File: config.mk
export PLATFORM = asap7
export DESIGN_NAME = intra_interp_pipe
export DESIGN_NICKNAME = d
export VERILOG_FILES = /design/src/rtl/intra_interp_pipe.sv
export SDC_FILE = /design/constraint.sdc
export NUM_CORES = 1
export LEC_CHECK = 0
export ABC_AREA = 1
export BUFFER_PORTS_ARGS = -buffer_cell BUFx2_ASAP7_75t_R
export CAP_MARGIN = 20
export CORE_ASPECT_RATIO = 1.1
export CORE_MARGIN = 3
export CORE_UTILIZATION = 45
export CORNER = TC
export CTS_CLUSTER_DIAMETER = 40
export DETAILED_ROUTE_END_ITERATION = 16
export PLACE_DENSITY = 0.71
export SLEW_MARGIN = 5
export SYNTH_ARGS = -nofsm -noshare
export SYNTH_HDL_FRONTEND = slang
export SYNTH_SLANG_ARGS = --single-unit
File: constraint.sdc
# times in ps, capacitances in fF
create_clock -name clk -period 1165 [get_ports clk]
set_input_delay 116.5 -clock clk [delete_from_list [all_inputs] [get_ports clk]]
set_output_delay 116.5 -clock clk [all_outputs]
set_load 2 [all_outputs]
File: src/rtl/intra_interp_pipe.sv
// Three-stage elastic two-tap fractional interpolator:
// y = ((2^FRAC_BITS - f)*r0 + f*r1 + 2^(FRAC_BITS-1)) >> FRAC_BITS, built from shift-add products.
module intra_interp_pipe #(
  parameter int BIT_DEPTH = 8,
  parameter int LANES     = 4,
  parameter int FRAC_BITS = 5
) (
  input  logic                       clk,
  input  logic                       rst_n,
  input  logic                       in_valid,
  output logic                       in_ready,
  input  logic [FRAC_BITS-1:0]       in_frac,
  input  logic [LANES*BIT_DEPTH-1:0] in_ref0,
  input  logic [LANES*BIT_DEPTH-1:0] in_ref1,
  input  logic                       in_last,
  output logic                       out_valid,
  input  logic                       out_ready,
  output logic [LANES*BIT_DEPTH-1:0] out_pred,
  output logic                       out_last
);

  localparam int DW = LANES * BIT_DEPTH;
  localparam int PW = BIT_DEPTH + FRAC_BITS + 1;
  localparam int SW = PW + 1;
  localparam logic [FRAC_BITS:0] FULL_W = (FRAC_BITS + 1)'(1) << FRAC_BITS;
  localparam logic [SW-1:0]      ROUND  = SW'(1) << (FRAC_BITS - 1);

  // Handshake: a beat moves across a port on any rising edge where valid && ready;
  // valid never depends on ready, and a stage loads whenever it is empty or its successor loads.
  logic r_v1, r_v2, r_v3;
  logic w_rdy1, w_rdy2, w_rdy3;

  assign w_rdy3   = out_ready || !r_v3;
  assign w_rdy2   = w_rdy3 || !r_v2;
  assign w_rdy1   = w_rdy2 || !r_v1;
  assign in_ready = w_rdy1;

  always_ff @(posedge clk or negedge rst_n) begin
    if (!rst_n) begin
      r_v1 <= 1'b0;
      r_v2 <= 1'b0;
      r_v3 <= 1'b0;
    end else begin
      if (w_rdy1) r_v1 <= in_valid;
      if (w_rdy2) r_v2 <= r_v1;
      if (w_rdy3) r_v3 <= r_v2;
    end
  end

  logic [FRAC_BITS-1:0] r1_f;
  logic [FRAC_BITS:0]   r1_g;
  logic [DW-1:0]        r1_ref0;
  logic [DW-1:0]        r1_ref1;
  logic                 r1_last;

  always_ff @(posedge clk) begin
    if (w_rdy1) begin
      r1_f    <= in_frac;
      r1_g    <= FULL_W - {1'b0, in_frac};
      r1_ref0 <= in_ref0;
      r1_ref1 <= in_ref1;
      r1_last <= in_last;
    end
  end

  logic [LANES-1:0][PW-1:0] w_p0;
  logic [LANES-1:0][PW-1:0] w_p1;

  always_comb begin
    w_p0 = '0;
    w_p1 = '0;
    for (int l = 0; l < LANES; l++) begin
      for (int k = 0; k <= FRAC_BITS; k++) begin
        if (r1_g[k]) w_p0[l] = w_p0[l] + (PW'(r1_ref0[l*BIT_DEPTH +: BIT_DEPTH]) << k);
      end
      for (int k = 0; k < FRAC_BITS; k++) begin
        if (r1_f[k]) w_p1[l] = w_p1[l] + (PW'(r1_ref1[l*BIT_DEPTH +: BIT_DEPTH]) << k);
      end
    end
  end

  logic [LANES-1:0][PW-1:0] r2_p0;
  logic [LANES-1:0][PW-1:0] r2_p1;
  logic                     r2_last;

  always_ff @(posedge clk) begin
    if (w_rdy2) begin
      r2_p0   <= w_p0;
      r2_p1   <= w_p1;
      r2_last <= r1_last;
    end
  end

  // The weights sum to 2^FRAC_BITS, so the shifted result always fits BIT_DEPTH bits.
  logic [LANES-1:0][SW-1:0] w_sum;
  logic [DW-1:0]            w_y;
  logic                     w_unused_bits;

  always_comb begin
    w_sum         = '0;
    w_y           = '0;
    w_unused_bits = 1'b0;
    for (int l = 0; l < LANES; l++) begin
      w_sum[l] = SW'(r2_p0[l]) + SW'(r2_p1[l]) + ROUND;
      w_y[l*BIT_DEPTH +: BIT_DEPTH] = w_sum[l][FRAC_BITS +: BIT_DEPTH];
      w_unused_bits = w_unused_bits ^ (^w_sum[l]);
    end
  end

  logic [DW-1:0] r3_pred;
  logic          r3_last;

  always_ff @(posedge clk) begin
    if (w_rdy3) begin
      r3_pred <= w_y;
      r3_last <= r2_last;
    end
  end

  assign out_valid = r_v3;
  assign out_pred  = r3_pred;
  assign out_last  = r3_last;

endmodule

==> results.sh, run 1 <==
export IMPL_status="complete, no violations"
export IMPL_initial_core_util_pct=45.74
export IMPL_dieArea_mm2=0.001049
export IMPL_io_pins=109
export IMPL_yosysUniqueCellTypes=46
export IMPL_worstSetupPathType="reg2reg"
export IMPL_drc=0
export IMPL_post_cts_setup_buffers=0
export IMPL_cts_clk_slew_worst_paths_ps=17
export IMPL_root_buffer="BUFx8"
export IMPL_dp_hpwl_um=5448
export IMPL_rsz0062_at_grt="no"
export IMPL_cts_resized=0
export IMPL_syn_area_per_cell_um2=0.1139
export IMPL_ctsHoldBuffers=0
export IMPL_cts_tree="done"
export IMPL_drive_above_1_share_pct=24.95
export IMPL_arrival_ps=1122
export IMPL_setup_worst_path_start_class="flip-flop"
export IMPL_synthArstFlopShare_pct=1.389
export IMPL_drv_cap=0
export IMPL_r2r_start="r1_f[0]$_DFFE_PP_"
export IMPL_synth_area_um2=313.2
export IMPL_whs_ps=20.61
export IMPL_highest_layer="M7"
export IMPL_crit_buf_inv=7
export IMPL_tightest_slew_ps=243.1
export IMPL_grt_pass1_wl_um=10730
export IMPL_yosysTopAreaCell="DFFHQNx1"
export IMPL_finalNonFillerCells=3018
export IMPL_m3_length_um=3590
export IMPL_routed_via_density=7.286
export IMPL_crit_start="r1_f[0]$_DFFE_PP_"
export IMPL_drtPass1Iterations=4
export IMPL_yosys_warnings=1
export IMPL_core_um2=684.8
export IMPL_leakage_uw=0.2385
export IMPL_final_nets=2980
export IMPL_syn_inst=2749
export IMPL_yosys_area_top_type_share_pct=19.83
export IMPL_fmax_ghz=0.9446
export IMPL_hold_viol=0
export IMPL_postRouteAntennaNets=0
export IMPL_critPathTopFamily="adder cells"
export IMPL_synth_ff_type="DFFHQNx1"
export IMPL_hold_class="in2async"
export IMPL_fp_dieW_um=31.15
export IMPL_grt_max_degree=86
export IMPL_critical_path_endpoint="r2_p0[40]$_DFFE_PP_"
export IMPL_dpl_cell_area_um2=319.0
export IMPL_ir_worst_vdd_mv=1.885
export IMPL_drt_wl_total_um=6933
export IMPL_r2r_setup_slack_ps=106
export IMPL_area_growth_synth_to_final_pct=4.302
export IMPL_cp_depth=33
export IMPL_wl_per_cell_um=2.297
export IMPL_vias=21990
export IMPL_crit_path_frequent_cell="FAx1"
export IMPL_htree_num_levels=1
export IMPL_slew_headroom_pct=24.02
export IMPL_port_buffers=108
export IMPL_worstPathMaxFanout=30
export IMPL_clock_sinks=216
export IMPL_final_common_cell="INVx1"
export IMPL_min_period_ps=1059
export IMPL_clock_latency_ps=89
export IMPL_power_density_mw_per_mm2=5922
export IMPL_setup_tns_ps=0
export IMPL_grt_pass1_vias=20570
export IMPL_setup_violations=0
export IMPL_clockBufferDepth=3
export IMPL_endpoint_kind="flip-flop"
export IMPL_die_h_um=33.67
export IMPL_timing_rr_end="r2_p0[40]$_DFFE_PP_"
export IMPL_drtIter0Drc=513
export IMPL_synth_seq_cells=216
export IMPL_maxSlewViolCount=0
export IMPL_grt_overflow_total=0
export IMPL_numPlacedInstances=2990
export IMPL_wl_m4_um=654
export IMPL_final_cell_mix="402 x INVx1, 385 x AO21x1, 326 x NOR2x1"
export IMPL_drt_m2_wl_um=2444
export IMPL_antennaDiodeCount=0
export IMPL_r2r_cells=33
export IMPL_fin_skew_ps=9.631
export IMPL_ys_seq_area_share_pct=20.19
export IMPL_fin_area_um2=326.7
export IMPL_cts_buffers=16
export IMPL_rows=101
export IMPL_synthTopCellsByArea="DFFHQNx1 20%, AO21x1 11%, FAx1 9.8%, NOR2x1 9.1%, XOR2x2 8.3%"
export IMPL_grtUsageTotal_pct=7.757
export IMPL_gp_congestion=0.6087
export IMPL_period_share_pct=90.87
export IMPL_slowest_stage="DFFHQNx2"
export IMPL_cp_required_ps=1228
export IMPL_cpPeakStageDelay_ps=70
worst register-to-register path, delay by kind of cell (launching register included):
kind                     cells  stage delay [ps]
flip-flops                   1               70
buffers and inverters        7              165
AO/OA/AOI/OAI                7              243
XOR/XNOR                     1               32
adder cells (fa/ha/maj)     12              431
AND/OR/NAND/NOR              6               95
Yosys cell counts, types with 5 or more instances:
master    number
NAND3x1       12
AOI21x1       73
FAx1         151
XOR2x2       163
BUFx3         11
NAND2x1      174
AND2x2       186
AOI211x1      12
DFFHQNx1     213
NOR2x2        14
OR3x1         30
AND3x1        77
OA211x2       10
XNOR2x2       27
OAI21x1      129
BUFx2        122
MAJx2         10
AO221x1       31
AO21x1       385
OA21x2        65
AOI22x1       10
INVx2         18
AO22x1         5
AO32x1        19
BUFx4f         5
INVx1        405
OAI22x1       15
NOR2x1       326
OR2x2         14
worst min-delay path by stage:
stage	slack, ps	endpoint	from
after floorplan	51	r2_p0[42]$_SDFFCE_PN0P_	r2_p0[42]$_SDFFCE_PN0P_
after global placement	54	r2_p1[14]$_SDFFCE_PN0P_	r2_p1[14]$_SDFFCE_PN0P_
after detailed placement	54	r2_p1[14]$_SDFFCE_PN0P_	r2_p1[14]$_SDFFCE_PN0P_
after CTS	17	r_v1$_DFFE_PN0P_	rst_n
after global routing	15	r_v1$_DFFE_PN0P_	rst_n
final	21	r_v1$_DFFE_PN0P_	rst_n
layer usage:
metal | vias to the layer above | track usage [%]
M3 | 1133 | 17.19
M2 | 12280 | 16.70
M5 | 4 | 1.784
M7 | - | 0
M1 | 8427 | -
M4 | 147 | 1.555
M6 | 2 | 0
through the flow:
stage               worst slack, ps  utilization, %  total power (uW)
detailed placement            120.9           46.59              1743
finish                        106.3           47.71              1935
global placement              139.1           46.59              1727
CTS                           117.2           47.71              1942
floorplan                     144.4               -              1604
global route                  67.06           47.71              2014
final cells by class:
class	instances	area, um^2
Sequential cell	216	63.32
Clock buffer	21	5.715
Tap cell	253	7.377
Inverter	426	19.06
Timing Repair Buffer	131	10.00
Multi-Input combinational cell	1961	219.1
Tie cell	3	0.1312
Clock inverter	7	1.939
Fill cell	3498	358.1
cell families after synthesis:
logic type / count (synthesis) / share of synthesized area [%]
buf+inv: 571 / 9.827
compound gates: 758 / 25.13
fa+ha+maj: 161 / 10.26
simple gates: 846 / 24.51
xor+xnor: 196 / 10.06
flops: 216 / 20.19
other cells: 1 / 0.01397
state kept, by name, summed over array words and instances (netlist names):
signal,cells
out_pred,32
r1_ref0,32
r1_f,5
r1_ref1,32
r_v2,1
r2_p0,52
r2_last,1
r_v1,1
r2_p1,52
out_last,1
out_valid,1
r1_g,5
r1_last,1
where the power goes:
| part | internal, uW | switching, uW |
|---|---|---|
| Clock | 108 | 94.2 |
| Combinational | 627 | 673 |
| Sequential | 354 | 77.3 |
Note: power is estimated with default switching activity, not from simulation.
==> inputs of run 2 (changes only) <==
--- a/config.mk
+++ b/config.mk
@@ -6,15 +6,16 @@
 export NUM_CORES = 1
 export LEC_CHECK = 0
 export ABC_AREA = 1
-export BUFFER_PORTS_ARGS = -buffer_cell BUFx2_ASAP7_75t_R
 export CAP_MARGIN = 20
 export CORE_ASPECT_RATIO = 1.1
 export CORE_MARGIN = 3
 export CORE_UTILIZATION = 45
 export CORNER = TC
 export CTS_CLUSTER_DIAMETER = 40
+export CTS_CLUSTER_SIZE = 28
 export DETAILED_ROUTE_END_ITERATION = 16
-export PLACE_DENSITY = 0.71
+export DONT_BUFFER_PORTS = 1
+export PLACE_DENSITY = 0.69
 export SLEW_MARGIN = 5
 export SYNTH_ARGS = -nofsm -noshare
 export SYNTH_HDL_FRONTEND = slang
==> run 2 against run 1 <==
Sequential cell count unchanged. Worst hold slack worse by 12 ps. Critical path depth down 1. Via count down 3.3%. Global-route usage down 0.052 points. Power down 4.8%. Clock skew down 2.1 ps. Utilization down 1.7 points. Final cell count down 3.9%. Wire length down 1.1%. Highest routed layer is now M5.
==> results.sh, run 2 (synthesized netlist as in run 1, its figures left out) <==
export IMPL_gp_congestion=0.5790
export IMPL_clockBufferDepth=3
export IMPL_drc=0
export IMPL_setup_violations=0
export IMPL_post_cts_setup_buffers=0
export IMPL_tightest_slew_ps=241.7
export IMPL_dp_hpwl_um=5411
export IMPL_r2r_cells=32
export IMPL_setup_tns_ps=0
export IMPL_drv_cap=0
export IMPL_total_power_uw=1841
export IMPL_cts_tree="done"
export IMPL_die_h_um=33.67
export IMPL_root_buffer="BUFx8"
export IMPL_status="complete, no violations"
export IMPL_slowest_stage="DFFHQNx2"
export IMPL_grt_pass1_wl_um=10580
export IMPL_rows=101
export IMPL_ctsHoldBuffers=0
export IMPL_cts_clk_slew_worst_paths_ps=21
export IMPL_power_frac_clock_pct=7.4
export IMPL_pwr_share_comb_pct=69.3
export IMPL_seqPwrFrac_pct=23.3
export IMPL_wl_m4_um=630
export IMPL_grt_max_degree=78
export IMPL_grtUsageTotal_pct=7.705
export IMPL_reg_largest_list="r2_p0 (52), r2_p1 (52)"
export IMPL_grt_pass1_vias=19970
export IMPL_fmax_ghz=0.9393
export IMPL_power_density_mw_per_mm2=5847
export IMPL_core_um2=684.8
export IMPL_worstSetupPathType="reg2reg"
export IMPL_cts_buffers=11
export IMPL_drive_above_1_share_pct=21.58
export IMPL_final_common_cell="INVx1"
export IMPL_port_buffers=0
export IMPL_vias=21260
export IMPL_cpPeakStageDelay_ps=72
export IMPL_final_cell_mix="402 x INVx1, 385 x AO21x1, 326 x NOR2x1"
export IMPL_drtPass1Iterations=7
export IMPL_postRouteAntennaNets=0
export IMPL_final_nets=2869
export IMPL_io_pins=109
export IMPL_m3_length_um=3555
export IMPL_clock_latency_ps=82
export IMPL_min_period_ps=1065
export IMPL_swShare_pct=44.43
export IMPL_dpl_cell_area_um2=311.3
export IMPL_antennaDiodeCount=0
export IMPL_arrival_ps=1130
export IMPL_p_int_uw=1023
export IMPL_routed_via_density=7.333
export IMPL_rsz0062_at_grt="no"
export IMPL_grt_overflow_total=0
export IMPL_leakage_uw=0.2263
export IMPL_slew_headroom_pct=24.47
export IMPL_clock_sinks=216
export IMPL_wl_per_cell_um=2.364
export IMPL_area_growth_synth_to_final_pct=0.5399
export IMPL_hold_class="in2async"
export IMPL_setup_worst_path_start_class="flip-flop"
export IMPL_cts_resized=0
export IMPL_cp_required_ps=1231
export IMPL_utilization_pct=45.99
export IMPL_period_share_pct=91.38
export IMPL_htree_num_levels=1
export IMPL_power_switching_uw=818.0
export IMPL_maxSlewViolCount=0
export IMPL_worstPathMaxFanout=34
export IMPL_fin_area_um2=314.9
export IMPL_initial_core_util_pct=45.74
export IMPL_hold_viol=0
export IMPL_endpoint_kind="flip-flop"
export IMPL_dieArea_mm2=0.001049
export IMPL_drt_wl_total_um=6854
export IMPL_fp_dieW_um=31.15
export IMPL_crit_path_frequent_cell="FAx1"
export IMPL_fin_skew_ps=7.529
export IMPL_ir_worst_vdd_mv=1.945
export IMPL_drtIter0Drc=461
export IMPL_drt_m2_wl_um=2431
-- run 2: cell count changes in the layout (fill, tap and decap cells not counted), sizes merged --
| cell | before | now |
|---|---|---|
| BUF | 152 | 39 |
| CKINVDC | 5 | 1 |
| INV | 428 | 426 |
-- run 2: worst max-delay path: cells and delay by family (launching register included) --
family	cells	cell delay [ps]
flip-flops	1	72
AND/OR/NAND/NOR	5	80
buffers and inverters	7	168
AO/OA/AOI/OAI	8	256
adder cells (fa/ha/maj)	12	450
-- run 2: worst paths after layout --
path | start | to | slack (ps)
max in group asynchronous | rst_n | r_v1$_DFFE_PN0P_ | 1140
hold / removal | rst_n | out_valid$_DFFE_PN0P_ | 8
setup / recovery | r1_f[0]$_DFFE_PP_ | r2_p0[39]$_DFFE_PP_ | 100
setup reg to reg | r1_f[0]$_DFFE_PP_ | r2_p0[39]$_DFFE_PP_ | 100
hold reg to reg | r2_p0[42]$_SDFFCE_PN0P_ | r2_p0[42]$_SDFFCE_PN0P_ | 53
min in group clk | in_ref1[19] | r1_ref1[19]$_DFFE_PP_ | 35
-- run 2: layout make-up --
| cell class | instances | area (um^2) |
|---|---|---|
| Clock buffer | 14 | 3.310 |
| Clock inverter | 1 | 0.3208 |
| Fill cell | 3432 | 369.9 |
| Inverter | 426 | 19.06 |
| Multi-Input combinational cell | 1961 | 219.1 |
| Sequential cell | 216 | 63.32 |
| Tap cell | 253 | 7.377 |
| Tie cell | 3 | 0.1312 |
| Timing Repair Buffer | 25 | 2.245 |
-- run 2: power groups by stage --
stage / Clock [uW] / Combinational [uW] / Sequential, uW
after floorplan: 0 / 1190 / 414
after global placement: 0 / 1270 / 437
after detailed placement: 0 / 1280 / 438
after CTS: 138 / 1280 / 429
after global routing: 144 / 1340 / 433
final: 136 / 1280 / 428
-- run 2: through the flow --
stage	instances	hold WS (ps)	setup WS, ps
floorplan	2751	51.03	144.4
global placement	2884	52.93	133.0
detailed placement	2884	53.16	108.4
CTS	2899	3.363	109.3
global route	2899	2.098	54.78
finish	2899	8.338	100.4
-- run 2: routing by layer --
metal,vias to the layer above,share of wire [%],track usage [%]
M1,8199,-,-
M2,11930,35,16.53
M5,0,3.5,1.806
M4,101,9.2,1.734
M6,0,0,0
M7,-,0,0
M3,1026,52,16.96
==> inputs of run 3 (changes only) <==
--- a/config.mk
+++ b/config.mk
@@ -15,7 +15,7 @@
 export CTS_CLUSTER_SIZE = 28
 export DETAILED_ROUTE_END_ITERATION = 16
 export DONT_BUFFER_PORTS = 1
-export PLACE_DENSITY = 0.69
+export PLACE_DENSITY = 0.66
 export SLEW_MARGIN = 5
 export SYNTH_ARGS = -nofsm -noshare
 export SYNTH_HDL_FRONTEND = slang
==> run 3 against run 2 <==
Non-clock buffer count stayed put. Final cell count barely moved. Design area about the same. Sequential share of layout area about the same. Fmax up 0.62%. Sequential cell count stayed put. First-iteration DRC count is 10% lower. Critical path depth grew 2. Wire length is 1.8% higher. Highest routed layer is now M7.
==> results.sh, run 3 (synthesized netlist as in run 1, its figures left out) <==
export IMPL_status="complete, no violations"
export IMPL_drv_cap=0
export IMPL_drt_wl_total_um=6978
export IMPL_leakage_uw=0.2265
export IMPL_final_common_cell="INVx1"
export IMPL_final_nets=2869
export IMPL_fin_skew_ps=8.194
export IMPL_highest_layer="M7"
export IMPL_rsz0062_at_grt="no"
export IMPL_clockBufferDepth=3
export IMPL_dieArea_mm2=0.001049
export IMPL_fp_dieW_um=31.15
export IMPL_min_period_ps=1058
export IMPL_gp_congestion=0.5844
export IMPL_worstSetupPathType="reg2reg"
export IMPL_arrival_ps=1122
export IMPL_drtIter0Drc=415
export IMPL_cts_resized=0
export IMPL_io_pins=109
export IMPL_dp_hpwl_um=5580
export IMPL_drive_above_1_share_pct=21.64
export IMPL_grt_pass1_vias=20230
export IMPL_n_fill_cell=3524
export IMPL_die_h_um=33.67
export IMPL_wl_per_cell_um=2.405
export IMPL_core_um2=684.8
export IMPL_hold_viol=0
export IMPL_grt_pass1_wl_um=10790
export IMPL_vias=21220
export IMPL_worstPathMaxFanout=13
export IMPL_root_buffer="BUFx8"
export IMPL_ir_worst_vdd_mv=1.996
export IMPL_grtUsageTotal_pct=7.868
export IMPL_clock_latency_ps=83
export IMPL_hold_class="in2async"
export IMPL_rows=101
export IMPL_drc=0
export IMPL_whs_ps=6.799
export IMPL_slowest_stage="DFFHQNx2"
export IMPL_drt_m2_wl_um=2430
export IMPL_final_cell_mix="402 x INVx1, 385 x AO21x1, 326 x NOR2x1"
export IMPL_area_growth_synth_to_final_pct=0.5865
export IMPL_grt_overflow_total=0
export IMPL_maxSlewViolCount=0
export IMPL_drtPass1Iterations=4
export IMPL_crit_path_frequent_cell="FAx1"
export IMPL_cts_clk_slew_worst_paths_ps=22
export IMPL_postLayoutSetupSlackWorst_ps=107.0
export IMPL_dp_slack_ps=111.7
export IMPL_period_share_pct=90.82
export IMPL_tightest_slew_ps=258.5
export IMPL_routed_via_density=7.314
export IMPL_antennaDiodeCount=0
export IMPL_cpPeakStageDelay_ps=101
export IMPL_m3_length_um=3648
export IMPL_ctsHoldBuffers=0
export IMPL_clock_sinks=216
export IMPL_crit_start="r1_f[0]$_DFFE_PP_"
export IMPL_grt_max_degree=84
export IMPL_cts_tree="done"
export IMPL_setup_violations=0
export IMPL_initial_core_util_pct=45.74
export IMPL_wl_m4_um=618
export IMPL_fmax_ghz=0.9451
export IMPL_power_density_mw_per_mm2=5860
export IMPL_cp_required_ps=1229
export IMPL_postRouteAntennaNets=0
export IMPL_r2r_start="r1_f[0]$_DFFE_PP_"
export IMPL_post_cts_setup_buffers=0
export IMPL_reg_largest_list="r2_p0 (52), r2_p1 (52)"
export IMPL_endpoint_kind="flip-flop"
export IMPL_setup_worst_path_start_class="flip-flop"
export IMPL_port_buffers=0
export IMPL_htree_num_levels=1
export IMPL_setup_tns_ps=0
export IMPL_finalNonFillerCells=2901
export IMPL_slew_headroom_pct=19.22
export IMPL_cts_buffers=11
export IMPL_numPlacedInstances=2884
run 3: cell types whose count changed in the layout (fill, tap and decap cells not counted), sizes merged:
cell and change:
BUF +2
run 3: final cells by class:
type | count | area (um^2) | area share (%)
Timing Repair Buffer | 25 | 2.245 | 0.7127
Sequential cell | 216 | 63.32 | 20.10
Tap cell | 253 | 7.377 | 2.342
Inverter | 426 | 19.06 | 6.049
Clock buffer | 16 | 3.455 | 1.097
Tie cell | 3 | 0.1312 | 0.04165
Multi-Input combinational cell | 1961 | 219.1 | 69.56
Clock inverter | 1 | 0.3208 | 0.1018
run 3: path summary, 6_finish.rpt:
| check | cells after the start | slack, ps | end |
|---|---|---|---|
| setup reg to reg | 34 | 107 | r2_p0[40]$_DFFE_PP_ |
| setup / recovery | 34 | 107 | r2_p0[40]$_DFFE_PP_ |
| max in group asynchronous | 0 | 1140 | out_valid$_DFFE_PN0P_ |
| min in group clk | 1 | 33 | r_v1$_DFFE_PN0P_ |
| hold reg to reg | 1 | 53 | r2_p0[42]$_SDFFCE_PN0P_ |
| hold / removal | 0 | 7 | r_v1$_DFFE_PN0P_ |
run 3: routing by layer:
metal  vias up  GRT usage [%]
M6           4              0
M3         914          17.30
M7           -              0
M5           4          2.095
M2       11970          16.43
M1        8205              -
M4         118          2.047
run 3: through the flow:
stage / area (um^2) / total power, uW / util [%]
after floorplan: 313.3 / 1604 / -
after global placement: 311.3 / 1709 / 45.46
after detailed placement: 311.3 / 1723 / 45.46
after CTS: 315.0 / 1856 / 46.01
after global routing: 315.0 / 1929 / 46.01
final: 315.0 / 1846 / 46.01
run 3: where the power goes:
part           internal, uW  switching, uW  total (uW)
logic                   611            664        1280
clock network          61.4           76.4         138
registers               353           80.4         433
total                  1020            821        1850
run 3: critical path: cells and delay by family (launching register included):
family | cells | cell delay (ps)
AO/OA/AOI/OAI | 6 | 173
XOR/XNOR | 1 | 31
adder cells (fa/ha/maj) | 12 | 423
buffers and inverters | 8 | 190
flip-flops | 1 | 101
AND/OR/NAND/NOR | 7 | 116
